--- config.mk ---
export PLATFORM = ihp-sg13g2
export DESIGN_NAME = sw_conditioner
export DESIGN_NICKNAME = d
export VERILOG_FILES = /design/src/rtl/sw_conditioner.sv
export SDC_FILE = /design/constraint.sdc
export NUM_CORES = 1
export LEC_CHECK = 0
export ABC_AREA = 1
export BUFFER_PORTS_ARGS = -buffer_cell sg13g2_buf_1
export CAP_MARGIN = 20
export CORE_ASPECT_RATIO = 0.7
export CORE_MARGIN = 30
export CORE_UTILIZATION = 62
export CTS_CLUSTER_DIAMETER = 80
export DETAILED_ROUTE_END_ITERATION = 8
export PLACE_DENSITY = 0.85
export SLEW_MARGIN = 40
export SYNTH_ARGS = -nofsm -noshare
export SYNTH_HDL_FRONTEND = slang
export SYNTH_SLANG_ARGS = --single-unit
--- constraint.sdc ---
create_clock -name CLK100MHZ -period 9.4 [get_ports CLK100MHZ]
set_input_delay 2.35 -clock CLK100MHZ [delete_from_list [all_inputs] [get_ports CLK100MHZ]]
set_output_delay 2.35 -clock CLK100MHZ [all_outputs]
set_load 0.005 [all_outputs]
--- src/rtl/sw_conditioner.sv ---
// Switch conditioner: 2-flop sync, per-channel debounce FSM, rise pulse and sticky request.
// Optional shared glitch counter enabled by defining SW_COND_GLITCH_CNT_EN.
module sw_conditioner #(
  parameter int N               = 5,
  parameter int DEBOUNCE_CYCLES = 1000000
) (
  input  logic         CLK100MHZ,
  input  logic         reset,
  input  logic [N-1:0] sw_i,
  input  logic [N-1:0] req_clr_i,
  output logic [N-1:0] level_o,
  output logic [N-1:0] rise_o,
  output logic [N-1:0] req_o,
  output logic [7:0]   glitch_cnt_o
);

  localparam int CW = ($clog2(DEBOUNCE_CYCLES) < 1) ? 1 : $clog2(DEBOUNCE_CYCLES);
  localparam logic [CW-1:0] CNT_ONE  = CW'(1);
  localparam logic [CW-1:0] CNT_LAST = CW'(DEBOUNCE_CYCLES - 1);

  typedef enum logic [1:0] {
    ST_LOW       = 2'd0,
    ST_WAIT_HIGH = 2'd1,
    ST_HIGH      = 2'd2,
    ST_WAIT_LOW  = 2'd3
  } state_t;

  logic [N-1:0]  sw_meta_r, sw_sync_r;
  logic [N-1:0]  clr_meta_r, clr_sync_r, clr_dly_r;
  state_t        state_r [N];
  state_t        state_s [N];
  logic [CW-1:0] cnt_r [N];
  logic [CW-1:0] cnt_s [N];
  logic [N-1:0]  level_s, rise_s, req_s, clr_pulse_s;
  logic [N-1:0]  level_r, rise_r, req_r;

  // Synchronise raw switches and acknowledges into the system clock domain.
  always_ff @(posedge CLK100MHZ or posedge reset) begin
    if (reset) begin
      sw_meta_r  <= '0;
      sw_sync_r  <= '0;
      clr_meta_r <= '0;
      clr_sync_r <= '0;
      clr_dly_r  <= '0;
    end else begin
      sw_meta_r  <= sw_i;
      sw_sync_r  <= sw_meta_r;
      clr_meta_r <= req_clr_i;
      clr_sync_r <= clr_meta_r;
      clr_dly_r  <= clr_sync_r;
    end
  end

  // Debounce next-state: a change is accepted only after DEBOUNCE_CYCLES stable samples.
  always_comb begin
    for (int i = 0; i < N; i++) begin
      state_s[i] = state_r[i];
      cnt_s[i]   = cnt_r[i];
      rise_s[i]  = 1'b0;
      case (state_r[i])
        ST_LOW: begin
          if (sw_sync_r[i]) begin
            state_s[i] = ST_WAIT_HIGH;
            cnt_s[i]   = CNT_ONE;
          end else begin
            state_s[i] = ST_LOW;
          end
        end
        ST_WAIT_HIGH: begin
          if (!sw_sync_r[i]) begin
            state_s[i] = ST_LOW;
          end else if (cnt_r[i] == CNT_LAST) begin
            state_s[i] = ST_HIGH;
            rise_s[i]  = 1'b1;
          end else begin
            cnt_s[i] = cnt_r[i] + CNT_ONE;
          end
        end
        ST_HIGH: begin
          if (!sw_sync_r[i]) begin
            state_s[i] = ST_WAIT_LOW;
            cnt_s[i]   = CNT_ONE;
          end else begin
            state_s[i] = ST_HIGH;
          end
        end
        ST_WAIT_LOW: begin
          if (sw_sync_r[i]) begin
            state_s[i] = ST_HIGH;
          end else if (cnt_r[i] == CNT_LAST) begin
            state_s[i] = ST_LOW;
          end else begin
            cnt_s[i] = cnt_r[i] + CNT_ONE;
          end
        end
        default: begin
          state_s[i] = ST_LOW;
          cnt_s[i]   = '0;
        end
      endcase
      level_s[i] = (state_s[i] == ST_HIGH) || (state_s[i] == ST_WAIT_LOW);
    end
  end

  // Set has priority over a simultaneous acknowledge edge.
  assign clr_pulse_s = clr_sync_r & ~clr_dly_r;
  assign req_s       = rise_s | (req_r & ~clr_pulse_s);

  // Channel state and registered outputs.
  always_ff @(posedge CLK100MHZ or posedge reset) begin
    if (reset) begin
      for (int i = 0; i < N; i++) begin
        state_r[i] <= ST_LOW;
        cnt_r[i]   <= '0;
      end
      level_r <= '0;
      rise_r  <= '0;
      req_r   <= '0;
    end else begin
      for (int i = 0; i < N; i++) begin
        state_r[i] <= state_s[i];
        cnt_r[i]   <= cnt_s[i];
      end
      level_r <= level_s;
      rise_r  <= rise_s;
      req_r   <= req_s;
    end
  end

  assign level_o = level_r;
  assign rise_o  = rise_r;
  assign req_o   = req_r;

`ifdef SW_COND_GLITCH_CNT_EN
  localparam int GW = 9 + $clog2(N + 1);

  logic [N-1:0]  abort_s;
  logic [GW-1:0] glitch_sum_s;
  logic [7:0]    glitch_r;

  // Sum all aborts this cycle onto the shared counter.
  always_comb begin
    glitch_sum_s = GW'(glitch_r);
    for (int i = 0; i < N; i++) begin
      abort_s[i] = ((state_r[i] == ST_WAIT_HIGH) && !sw_sync_r[i]) ||
                   ((state_r[i] == ST_WAIT_LOW)  &&  sw_sync_r[i]);
      glitch_sum_s = glitch_sum_s + GW'(abort_s[i]);
    end
  end

  // Saturating glitch counter.
  always_ff @(posedge CLK100MHZ or posedge reset) begin
    if (reset) begin
      glitch_r <= 8'd0;
    end else if (glitch_sum_s > GW'(255)) begin
      glitch_r <= 8'd255;
    end else begin
      glitch_r <= glitch_sum_s[7:0];
    end
  end

  assign glitch_cnt_o = glitch_r;
`else
  assign glitch_cnt_o = 8'd0;
`endif

endmodule

== Yosys cells after proc, flatten, opt, wreduce, memory -nomap -nowiden ==
Index checks and enable logic that the tools add are counted.

* Output and inout bits: 23
* Logic and storage cells: 173
* Input bits: 12
* Bits in registers: 150

* Eq/ne operators: 50
* Bitwise operators: 5
* Reduce and logical (&&, ||, !) cells: 15
* Mux-type cells: 80
* Add/sub/neg operators: 5

{| class="wikitable"
|+ Operator list
! cell !! count
|-
| 20-bit two-way mux || 25
|-
| 20-bit one-hot mux with 4 select lines || 5
|-
| 20-bit by 1-bit adder with 20-bit output, second input constant || 5
|-
| 20-bit equality test, second input constant || 5
|-
| 2-bit equality test, second input constant || 20
|-
| 2-bit two-way mux || 20
|-
| 2-bit inequality test, second input constant || 20
|-
| 2-bit one-hot mux with 4 select lines || 5
|-
| 1-bit two-way mux || 25
|-
| 4-bit AND reduction || 5
|-
| 5-bit AND || 2
|-
| 2-bit by 1-bit equality test with 1-bit output, second input constant || 5
|-
| 2-bit zero test || 5
|-
| 5-bit NOT || 2
|-
| 1-bit logical OR || 5
|-
| 5-bit bitwise OR || 1
|}

== Depth between registers and ports, before layout ==
Gate-level depths: netlist of the first run.

* Depth in word-level cells: 6
* Mapped depth: 14
* Mapped depth without buffers: 14

== Least setup slack after synthesis of the first run ==
Ideal clock, no wire load.

* Kind: register to output
* From: reg state_r[9] (netlist name)
* To: out level_o[0]
* Stages on the path, launching flop included: 2
* Arrival: 0.268 ns
* Setup slack: 6.782 ns
* Cell sequence: dfrbpq_1 > buf_1

{| class="wikitable"
|+ RTL lines
! what !! RTL line !! RTL
|-
| to (decl) || 11 || <nowiki>output logic [N-1:0] level_o,</nowiki>
|}

==> impl_table.tex, run 1 <==
\begin{tabular}{lr}
\hline
Metric & Value \\
\hline
\multicolumn{2}{l}{\textbf{GRT}} \\
First-pass GRT wire length & 31.2 mm \\
Largest net degree at the start of global routing & 17 \\
Grt total ovfl & 0 \\
Antenna violations before repair & 0 \\
Number of global-route vias before repair & 4946 \\
Global-route usage over all layers & 0.0655 \\
\multicolumn{2}{l}{\textbf{Timing}} \\
Final Hold Viols & 0 \\
Pins over their fanout limit & 1 \\
Fmax & 276 MHz \\
Setup Total Neg Slack & 0 ns \\
Final cycle utilization of the critical path & 0.386 \\
Worst slew margin & 0.868 \\
Clock period minus worst slack & 3.63 ns \\
Final setup margin & 5.77 ns \\
Slew of the pin with the lowest slew margin & 0.331 ns \\
RSZ-0062 raised after global routing & false \\
Max-slew violation total from the final report & 0 \\
Number of endpoints failing setup at the final stage & 0 \\
Worst Clk Skew & 0.00522 ns \\
\multicolumn{2}{l}{\textbf{Route}} \\
Number of vias after detailed routing & 4982 \\
DRC violation total after the first TritonRoute iteration & 248 \\
Post-detailed-route count of antenna-violating nets & 0 \\
Post-DR vias/cell & 6.27 \\
First-pass detailed-route iteration total & 4 \\
Final routed DRC violation total & 0 \\
Drt wl/cell & 24.1 um \\
Detailed Route WL & 19.1 mm \\
\multicolumn{2}{l}{\textbf{Synthesis}} \\
Top cells by area in the synthesized netlist & dfrbpq\_1 61\%, nor2\_1 7.1\%, nor3\_1 5.6\% \\
Area leader, netlist & dfrbpq\_1 \\
Cell area after technology mapping & 11600 sq um \\
Cells after Synth & 687 \\
Most used flip-flop cell after synthesis & dfrbpq\_1 \\
Warnings from Yosys & 1 \\
Count of different cell masters after synthesis & 28 \\
Area fraction of the dominant cell type after synthesis & 0.612 \\
Commonest cells in the netlist & 145 x dfrbpq\_1, 114 x nor2\_1, 87 x inv\_1, 72 x nor3\_1, 61 x nand2\_1 \\
\#FFs+latches synth & 145 \\
Avg Inst Size Synth & 16.9 sq um \\
Most used standard cell by instance count after synthesis & dfrbpq\_1 \\
Proportion of synthesized chip area in sequential cells & 0.612 \\
\multicolumn{2}{l}{\textbf{Min path}} \\
Hold Path Origin & sw\_meta\_r[4] \\
Class of the tightest hold or removal check & reg2reg \\
\multicolumn{2}{l}{\textbf{Worst setup path}} \\
Worst Path Arrival & 3.81 ns \\
Kind of critical path & in2async \\
Worst Setup End Kind & asynchronous set/reset pin \\
End point of the critical path & cnt\_r[92] \\
Crit start category & primary input \\
Origin of the critical flop-to-flop path & cnt\_r[60] \\
Worst reg2reg path endpoint & cnt\_r[70] \\
Maximum fanout count along the critical path & 8 \\
Critical Path Start & reset \\
Reg2reg setup slack & 7.62 ns \\
Depth of the worst register-to-register path & 11 \\
Critical path required time & 9.58 ns \\
\multicolumn{2}{l}{\textbf{Placement}} \\
Routability-driven placement congestion ratio & 0.486 \\
Setup slack at placement & 5.40 ns \\
Detail Placement HPWL & 13.6 mm \\
Port Buffers & 26 \\
\multicolumn{2}{l}{\textbf{Cells and area}} \\
Final \#Nets & 794 \\
Layout cell share with drive strength beyond 1 & 0.0931 \\
Area Growth Syn to Fin & 16.4\% \\
\# diodes & 0 \\
\multicolumn{2}{l}{\textbf{Outcome}} \\
Failing checks & max-fanout violations \\
Outcome & finished, violations left \\
\multicolumn{2}{l}{\textbf{Floorplanning}} \\
Count of inserted tapcells & 0 \\
Placeable core region & 18500 sq um \\
Floorplan die height & 174 um \\
Effective utilization at floorplan & 0.627 \\
Std-Cell Rows & 30 \\
Die width & 224 um \\
DIE AREA & 39000 sq um \\
Count of pins on the block boundary & 35 \\
\multicolumn{2}{l}{\textbf{CTS}} \\
Quantity of gates resized following cts & 0 \\
Setup fix buffers added after clock tree synthesis & 0 \\
CTS tree & built \\
Sinks on Clock Net & 145 \\
Root buffer cell & buf\_8 \\
Number of H-tree branching levels & 5 \\
Bufs on Longest Clock Path & 3 \\
Num CTS Buffers & 49 \\
Insertion delay of the later-clocked pin in the worst-skew pair & 0.37 ns \\
Worst-path clk slew & 0.02 ns \\
Number of hold buffers added after CTS & 0 \\
\multicolumn{2}{l}{\textbf{Pwr}} \\
Worst supply voltage drop on vdd & 0.00126 V \\
Power per unit of standard cell area & 120 nW/um\^{}2 \\
Leakage power & 0.413 uW \\
\multicolumn{2}{l}{\textbf{Run}} \\
Number of max-capacitance violations reported & 0 \\
\hline
\end{tabular}
[registers in the layout, summed over array words and instances, names as in the netlist]
| name | flops |
|---|---|
| clr_meta_r | 5 |
| level_o | 1 |
| sw_sync_r | 5 |
| clr_sync_r | 5 |
| cnt_r | 100 |
| req_o | 5 |
| rise_o | 5 |
| state_r | 9 |
| sw_meta_r | 5 |
| clr_dly_r | 5 |
[cells in the final DEF (no fill, tap or decap)]
cell type	netlist	routed
nor2_1	114	114
a21oi_1	23	23
and3_1	6	6
nand3_1	33	33
and2_1	4	4
inv_2	2	2
nor3_2	6	6
or2_1	1	1
nand2_1	61	61
buf_16	0	16
nor2_2	7	7
inv_1	87	102
mux2_1	1	1
buf_1	20	59
dfrbpq_1	145	145
xnor2_1	1	1
nand2b_1	12	12
o21ai_1	19	19
nor2b_1	15	15
a21o_1	9	9
nand3b_1	3	3
xor2_1	7	7
tielo	1	8
nand2_2	8	8
nor4_2	2	2
nor4_1	9	9
nor3_1	72	72
buf_8	0	33
nand4_1	17	17
[through the flow]
| stage | hold slack [ns] | instances | area [sq um] | total power, uW | util |
|---|---|---|---|---|---|
| finish | 0.192 | 795 | 13500 | 1620 | 0.730 |
| global route | 0.196 | 795 | 13500 | 1650 | 0.730 |
| CTS | 0.191 | 795 | 13500 | 1620 | 0.730 |
| detailed placement | 0.185 | 731 | 11900 | 898 | 0.644 |
| global placement | 0.184 | 731 | 11900 | 895 | 0.644 |
| floorplan | 0.184 | 694 | 11700 | 892 | - |
[critical path: stages]
cell and delay [ns]:
buf_1 0.05, inv_1 0.07, buf_1 0.18, buf_1 0.23, buf_1 0.18, buf_1 0.24
buf_1 0.25, buf_1 0.25
[cell families after synthesis]
group	share of synthesized area
buf+inv	0.0561
xor+xnor	0.0100
flops	0.612
mux	0.00156
other cells	0.000625
compound gates	0.0427
simple gates	0.277
[how the worst min path moves through the flow]
stage | endpoint | slack, ns | depth (start not counted)
3_3_place_gp | clr_sync_r[3] | 0.18 | 0
2_1_floorplan | clr_sync_r[0] | 0.18 | 0
3_5_place_dp | sw_sync_r[4] | 0.19 | 0
5_1_grt | sw_sync_r[2] | 0.20 | 0
6_report | sw_sync_r[4] | 0.19 | 0
4_1_cts | clr_sync_r[0] | 0.19 | 0
[power by group]
| part | switching (uW) | total, uW | internal (uW) |
|---|---|---|---|
| Sequential | 7.71 | 859 | 852 |
| Clock | 217 | 725 | 509 |
| Combinational | 22.9 | 33.3 | 10.4 |
| Total | 247 | 1620 | 1370 |
[final cells by class]
cell class	instances	area (sq um)
multi-input combinational	430	3840
timing repair buffer	59	428
clock buffer	49	1500
fill	739	5000
inverter	89	488
clock inverter	15	81.6
sequential	145	7100
tie	8	58.1
[routing by layer]
layer / track usage / vias up / part of all wire / wire length (um)
Metal2: 0.176 / 2264 / 0.57 / 11000
Metal1: - / 2548 / - / -
Metal3: 0.0923 / 167 / 0.38 / 7350
Metal4: 0.00332 / 3 / 0.042 / 799
Metal5: 0 / - / 0.0017 / 32
(Power assumes the default switching activity.)
==> inputs of run 2 (changes only) <==
--- a/config.mk
+++ b/config.mk
@@ -10,10 +10,10 @@
 export CAP_MARGIN = 20
 export CORE_ASPECT_RATIO = 0.7
 export CORE_MARGIN = 30
-export CORE_UTILIZATION = 62
+export CORE_UTILIZATION = 59
 export CTS_CLUSTER_DIAMETER = 80
 export DETAILED_ROUTE_END_ITERATION = 8
-export PLACE_DENSITY = 0.85
+export PLACE_DENSITY = 0.81
 export SLEW_MARGIN = 40
 export SYNTH_ARGS = -nofsm -noshare
 export SYNTH_HDL_FRONTEND = slang
==> constraint.sdc (replaced) <==
create_clock -name CLK100MHZ -period 3.4 [get_ports CLK100MHZ]
set_input_delay 0.85 -clock CLK100MHZ [delete_from_list [all_inputs] [get_ports CLK100MHZ]]
set_output_delay 0.85 -clock CLK100MHZ [all_outputs]
set_load 0.005 [all_outputs]
==> run 2 against run 1 <==
Effect of this change: the flow still finishes with violations (max-fanout violations); final area about the same; critical path depth up 1; sequential cell count unchanged; clock power increased to 2.8 times the previous value; worst hold slack lost 0.0015 ns.
==> impl_table.tex, run 2 (same netlist as run 1, synthesis figures left out) <==
\begin{tabular}{lr}
\hline
Metric & Value \\
\hline
\multicolumn{2}{l}{\textbf{Floorplanning}} \\
Std-Cell Rows & 30 (unchanged) \\
Effective utilization at floorplan & 0.613 (-0.0144) \\
Die width & 228 um (+1.8\%) \\
Placeable core region & 18900 sq um (+2.4\%) \\
Floorplan die height & 177 um (+1.6\%) \\
DIE AREA & 40400 sq um (+3.5\%) \\
Count of inserted tapcells & 0 (unchanged) \\
Count of pins on the block boundary & 35 (unchanged) \\
\multicolumn{2}{l}{\textbf{Worst setup path}} \\
Critical path required time & 3.62 ns (-5.96 ns) \\
Reg2reg setup slack & 1.56 ns (-6.06 ns) \\
Origin of the critical flop-to-flop path & cnt\_r[0] \\
Worst Path Buf+Inv & 2 (-6) \\
Chain of cells forming the critical path & and3\_1 -> nand4\_1 -> nor2\_1 -> nand4\_1 -> nand2\_2 -> nor2\_1 -> buf\_1 -> buf\_1 -> nor3\_1 \\
Maximum fanout count along the critical path & 7 (-1) \\
Slowest stage cell, crit path & nand4\_1 \\
Worst reg2reg path endpoint & cnt\_r[8] \\
Worst Path Arrival & 2.07 ns (-1.74 ns) \\
Longest individual stage delay on the worst path & 0.25 ns (about the same) \\
Cell class contributing the biggest share of worst-path delay & simple AND/OR/NAND/NOR gates \\
Worst Setup End Kind & flop \\
Kind of critical path & reg2reg \\
Depth of the worst register-to-register path & 9 (-2) \\
Crit start category & flop \\
\multicolumn{2}{l}{\textbf{CTS}} \\
Insertion delay of the later-clocked pin in the worst-skew pair & 0.37 ns (about the same) \\
Number of hold buffers added after CTS & 0 (unchanged) \\
Root buffer cell & buf\_8 \\
CTS tree & built \\
Number of H-tree branching levels & 5 (unchanged) \\
Num CTS Buffers & 49 (unchanged) \\
Worst-path clk slew & 0.02 ns (about the same) \\
Setup fix buffers added after clock tree synthesis & 0 (unchanged) \\
Sinks on Clock Net & 145 (unchanged) \\
Quantity of gates resized following cts & 0 (unchanged) \\
Bufs on Longest Clock Path & 3 (unchanged) \\
\multicolumn{2}{l}{\textbf{GRT}} \\
Largest net degree at the start of global routing & 17 (unchanged) \\
Antenna violations before repair & 0 (unchanged) \\
Grt total ovfl & 0 (unchanged) \\
Global-route usage over all layers & 0.0653 (-0.000169) \\
First-pass GRT wire length & 31.3 mm (+0.48\%) \\
Number of global-route vias before repair & 5090 (+2.9\%) \\
\multicolumn{2}{l}{\textbf{Route}} \\
Wl on Metal2 & 10.9 mm (-0.36\%) \\
Post-DR vias/cell & 6.27 (about the same) \\
DRC violation total after the first TritonRoute iteration & 292 (+18\%) \\
Final routed DRC violation total & 0 (unchanged) \\
Sum of Metal3 wire segment lengths after detailed routing & 7.97 mm (+8.4\%) \\
Post-detailed-route count of antenna-violating nets & 0 (unchanged) \\
Detailed Route WL & 19.3 mm (+0.73\%) \\
Routed length on Metal4 & 390 um (-51\%) \\
Number of vias after detailed routing & 4987 (+0.10\%) \\
First-pass detailed-route iteration total & 4 (unchanged) \\
Drt wl/cell & 24.2 um (+0.60\%) \\
\multicolumn{2}{l}{\textbf{Placement}} \\
Port Buffers & 26 (unchanged) \\
Area after detailed placement & 11900 sq um (about the same) \\
Routability-driven placement congestion ratio & 0.471 (-3.1\%) \\
Setup slack at placement & 1.56 ns (-3.84 ns) \\
Detail Placement HPWL & 13.6 mm (+0.25\%) \\
\multicolumn{2}{l}{\textbf{Cells and area}} \\
Number of flip-flops in the largest register & 100 (unchanged) \\
Final \#Nets & 795 (+0.13\%) \\
Leading cell type in the layout, fill and taps excluded & dfrbpq\_1 \\
Register ranked first by flip-flop count & cnt\_r \\
Layout cell share with drive strength beyond 1 & 0.0942 (+0.00114) \\
Largest registers & cnt\_r (100), state\_r (9) \\
Area Growth Syn to Fin & 16.5\% (about the same) \\
\# diodes & 0 (unchanged) \\
Share of the core filled with cells & 0.714 (-0.0163) \\
Fillers & 782 (+5.8\%) \\
Top library cells by usage in the layout, fill and taps aside & 145 x dfrbpq\_1, 114 x nor2\_1, 101 x inv\_1, 72 x nor3\_1, 61 x nand2\_1 \\
Final Instance Area & 13500 sq um (about the same) \\
\multicolumn{2}{l}{\textbf{Timing}} \\
RSZ-0062 raised after global routing & false \\
Fmax & 542 MHz \\
Slew of the pin with the lowest slew margin & 0.283 ns (-0.0485 ns) \\
Number of endpoints failing setup at the final stage & 0 (unchanged) \\
Pins over their fanout limit & 1 (unchanged) \\
Worst slew margin & 0.887 (+0.0193) \\
Final setup margin & 1.56 ns (-4.22 ns) \\
Max-slew violation total from the final report & 0 (unchanged) \\
Final cycle utilization of the critical path & 0.542 \\
Setup Total Neg Slack & 0 ns (unchanged) \\
Clock period minus worst slack & 1.84 ns \\
Final Hold Viols & 0 (unchanged) \\
Worst Clk Skew & 0.0131 ns (+0.00785 ns) \\
Worst hold slack after final layout & 0.191 ns (-0.00147 ns) \\
\multicolumn{2}{l}{\textbf{Pwr}} \\
Worst supply voltage drop on vdd & 0.00648 V (+410\%) \\
Power per unit of standard cell area & 332 nW/um\^{}2 (+180\%) \\
Leakage power & 0.437 uW (+5.9\%) \\
\multicolumn{2}{l}{\textbf{Run}} \\
Number of max-capacitance violations reported & 0 (unchanged) \\
\multicolumn{2}{l}{\textbf{Min path}} \\
Hold Path Origin & sw\_meta\_r[2] \\
Class of the tightest hold or removal check & reg2reg \\
Worst Hold Path EP & sw\_sync\_r[2] \\
Worst hold path cell count & 0 (unchanged) \\
\multicolumn{2}{l}{\textbf{Outcome}} \\
Outcome & finished, violations left \\
Failing checks & max-fanout violations \\
\hline
\end{tabular}
run 2: how the worst max path moves through the flow:
| stage | start | to | slack [ns] | cells after the start |
|---|---|---|---|---|
| CTS | cnt_r[0] | cnt_r[8] | 1.55 | 9 |
| global placement | reset | cnt_r[52] | 1.60 | 5 |
| finish | cnt_r[0] | cnt_r[8] | 1.56 | 9 |
| floorplan | reset | clr_dly_r[0] | 1.08 | 1 |
| detailed placement | reset | cnt_r[74] | 1.56 | 5 |
| global route | cnt_r[0] | cnt_r[8] | 1.38 | 9 |
run 2: final cells by class:
cell class                 count  area (sq um)  share of cell area
inverter                      89           490              0.0362
tie                            8          58.1             0.00430
sequential                   145          7100               0.526
timing repair buffer          60           435              0.0322
clock buffer                  49          1500               0.111
clock inverter                15          81.6             0.00604
multi-input combinational    430          3840               0.284
run 2: metal layers:
| layer | GRT usage | share of wire |
|---|---|---|
| Metal3 | 0.0992 | 0.41 |
| Metal4 | 0 | 0.020 |
| Metal2 | 0.170 | 0.57 |
| Metal5 | 0 | 0 |
run 2: metrics by stage:
stage	cells	total power (uW)
after global routing	796	4600
final	796	4480
after detailed placement	732	2480
after floorplan	694	2460
after global placement	732	2480
after CTS	796	4500
run 2: report_power, final:
group	total, uW	switching, uW	internal (uW)
clock network	2020	608	1410
registers	2380	20.5	2350
logic	92.4	63.5	28.9
==> inputs of run 3 (changes only) <==
==> constraint.sdc (replaced) <==
create_clock -name CLK100MHZ -period 1.74 [get_ports CLK100MHZ]
set_input_delay 0.435 -clock CLK100MHZ [delete_from_list [all_inputs] [get_ports CLK100MHZ]]
set_output_delay 0.435 -clock CLK100MHZ [all_outputs]
set_load 0.005 [all_outputs]
==> run 3 against run 2 <==
Effect of this change: the flow still finishes with violations (max-fanout violations); final cell count grew 4.5%; power grew 95%; global-route usage shrank 0.20 points; final area grew 2.8%; clock-buffer cell count is the same; core utilization grew 2.0 points; first-iteration DRC count shrank 1.7%; highest routed layer is now Metal5; non-clock buffer count grew 36; critical endpoint is now cnt_r[59]; worst hold slack lost 0.042 ns; die area is the same; clock power grew 94%; sequential share of layout area shrank 1.3 points.
==> impl_table.tex, run 3 (same netlist as run 1, synthesis figures left out) <==
\begin{tabular}{lr}
\hline
Metric & Value \\
\hline
\multicolumn{2}{l}{\textbf{Timing}} \\
Clock period minus worst slack & 1.66 ns (-0.184 ns) \\
Final cycle utilization of the critical path & 0.954 (+0.412) \\
Worst slew margin & 0.882 (-0.00532) \\
Worst hold slack after final layout & 0.149 ns (-0.0416 ns) \\
Worst Clk Skew & 0.00830 ns (-0.00477 ns) \\
Setup Total Neg Slack & 0 ns (unchanged) \\
Slew of the pin with the lowest slew margin & 0.296 ns (+0.0133 ns) \\
Final Hold Viols & 0 (unchanged) \\
Final setup margin & 0.0800 ns (-1.48 ns) \\
Max-slew violation total from the final report & 0 (unchanged) \\
RSZ-0062 raised after global routing & true \\
Fmax & 602 MHz (+11\%) \\
Number of endpoints failing setup at the final stage & 0 (unchanged) \\
Pins over their fanout limit & 1 (unchanged) \\
\multicolumn{2}{l}{\textbf{Floorplanning}} \\
Count of inserted tapcells & 0 (unchanged) \\
Std-Cell Rows & 30 (unchanged) \\
Die width & 228 um (unchanged) \\
Floorplan die height & 177 um (unchanged) \\
Placeable core region & 18900 sq um (unchanged) \\
DIE AREA & 40400 sq um (unchanged) \\
Count of pins on the block boundary & 35 (unchanged) \\
Effective utilization at floorplan & 0.613 (unchanged) \\
\multicolumn{2}{l}{\textbf{Route}} \\
DRC violation total after the first TritonRoute iteration & 287 (-1.7\%) \\
Post-detailed-route count of antenna-violating nets & 0 (unchanged) \\
Number of vias after detailed routing & 5082 (+1.9\%) \\
First-pass detailed-route iteration total & 4 (unchanged) \\
Post-DR vias/cell & 6.11 (-2.5\%) \\
Detailed Route WL & 19.1 mm (-1.0\%) \\
Drt wl/cell & 22.9 um (-5.3\%) \\
Final routed DRC violation total & 0 (unchanged) \\
\multicolumn{2}{l}{\textbf{Cells and area}} \\
\# diodes & 0 (unchanged) \\
Combined area of the multi-input logic cells & 3920 sq um (+2.0\%) \\
Final Instance Area & 13900 sq um (+2.8\%) \\
Area Growth Syn to Fin & 19.7\% \\
Fillers & 784 (+0.26\%) \\
Leading cell type in the layout, fill and taps excluded & dfrbpq\_1 \\
Area used by sequential logic in the layout & 7110 sq um (+0.15\%) \\
Final \#Nets & 831 (+4.5\%) \\
Layout cell share with drive strength beyond 1 & 0.119 (+0.0248) \\
Number of flip-flops in the largest register & 100 (unchanged) \\
Largest registers & cnt\_r (100), state\_r (9) \\
Top library cells by usage in the layout, fill and taps aside & 139 x dfrbpq\_1, 110 x nor2\_1, 101 x inv\_1, 93 x buf\_1, 68 x nor3\_1 \\
Register ranked first by flip-flop count & cnt\_r \\
\multicolumn{2}{l}{\textbf{Worst setup path}} \\
End point of the critical path & cnt\_r[59] \\
Reg2reg setup slack & 0.08 ns (-1.48 ns) \\
Crit start category & flop \\
Worst Setup End Kind & flop \\
Maximum fanout count along the critical path & 3 (-4) \\
Worst reg2reg path endpoint & cnt\_r[59] \\
Kind of critical path & reg2reg \\
Critical path required time & 1.97 ns (-1.65 ns) \\
Depth of the worst register-to-register path & 12 (+3) \\
Critical Path Start & cnt\_r[44] \\
Worst Path Arrival & 1.89 ns (-0.18 ns) \\
Origin of the critical flop-to-flop path & cnt\_r[44] \\
\multicolumn{2}{l}{\textbf{GRT}} \\
Number of global-route vias before repair & 5087 (-0.059\%) \\
Global-route usage over all layers & 0.0633 (-0.00201) \\
Grt total ovfl & 0 (unchanged) \\
First-pass GRT wire length & 30.7 mm (-2.1\%) \\
Largest net degree at the start of global routing & 17 (unchanged) \\
Antenna violations before repair & 0 (unchanged) \\
\multicolumn{2}{l}{\textbf{CTS}} \\
Number of H-tree branching levels & 5 (unchanged) \\
Number of hold buffers added after CTS & 0 (unchanged) \\
Num CTS Buffers & 49 (unchanged) \\
Insertion delay of the later-clocked pin in the worst-skew pair & 0.37 ns (about the same) \\
Worst-path clk slew & 0.02 ns (about the same) \\
Sinks on Clock Net & 145 (unchanged) \\
Bufs on Longest Clock Path & 3 (unchanged) \\
Root buffer cell & buf\_8 \\
CTS tree & built \\
\multicolumn{2}{l}{\textbf{Placement}} \\
Port Buffers & 26 (unchanged) \\
Detail Placement HPWL & 13.5 mm (-0.69\%) \\
Setup slack at placement & 0.0565 ns (-1.51 ns) \\
Area after detailed placement & 12000 sq um (+0.44\%) \\
Routability-driven placement congestion ratio & 0.465 (-1.3\%) \\
\multicolumn{2}{l}{\textbf{Pwr}} \\
Worst supply voltage drop on vdd & 0.00753 V (+16\%) \\
Leakage power & 0.415 uW (-5.0\%) \\
Design Power & 8750 uW (+95\%) \\
Power per unit of standard cell area & 630 nW/um\^{}2 (+90\%) \\
\multicolumn{2}{l}{\textbf{Run}} \\
Number of max-capacitance violations reported & 0 (unchanged) \\
\multicolumn{2}{l}{\textbf{Outcome}} \\
Failing checks & max-fanout violations \\
Outcome & finished, violations left \\
\multicolumn{2}{l}{\textbf{Min path}} \\
Worst hold path cell count & 1 (+1) \\
Class of the tightest hold or removal check & in2reg \\
\hline
\end{tabular}
run 3: cell types whose count changed in the layout (fill, tap and decap cells not counted), moves of 2 or more:
cell	delta
buf_2	+2
buf_1	+33
nor3_1	-4
nor2_2	+4
dfrbpq_2	+6
nor3_2	+4
nand2_2	+5
nor2_1	-4
nand2_1	-5
dfrbpq_1	-6
run 3: critical path: stages, from the launching register on:
cell and delay (ns):
dfrbpq_1 0.20, nand3_1 0.12, nor2_2 0.10, nand2_2 0.06, nor2_1 0.06, nand3_1 0.12, nor4_2 0.20, nand3_1 0.19
nor2_2 0.13, nand2_2 0.11, nor3_2 0.10, nor2_1 0.06, nor3_1 0.08
run 3: report_power, final:
group | internal (uW) | switching, uW
sequential | 4610 | 42.0
clock | 2750 | 1160
combinational | 62.5 | 128
run 3: layer usage:
layer	track usage	wire (um)
Metal5	0	7
Metal4	0.000327	695
Metal3	0.0912	7360
Metal2	0.171	11000
run 3: worst min-delay path by stage:
stage / endpoint / startpoint
floorplan: clr_sync_r[0] / clr_meta_r[0]
global placement: clr_sync_r[3] / clr_meta_r[3]
detailed placement: sw_sync_r[3] / sw_meta_r[3]
CTS: clr_meta_r[2] / req_clr_i[2]
global route: clr_meta_r[4] / req_clr_i[4]
finish: sw_meta_r[3] / sw_i[3]
run 3: timing repair:
item,CTS,global route
setup buffers,0,33
resized for setup,0,21
endpoints found under the setup margin,0,39
run 3: cell type report:
cell class	instances	area share
timing repair buffer	96	0.0516
clock inverter	15	0.00588
clock buffer	49	0.108
inverter	89	0.0355
sequential	145	0.512
multi-input combinational	430	0.282
tie	8	0.00418
run 3: metrics by stage:
step,utilization,instances
after floorplan,-,694
after global placement,0.633,736
after detailed placement,0.633,736
after CTS,0.716,800
after global routing,0.733,832
final,0.733,832
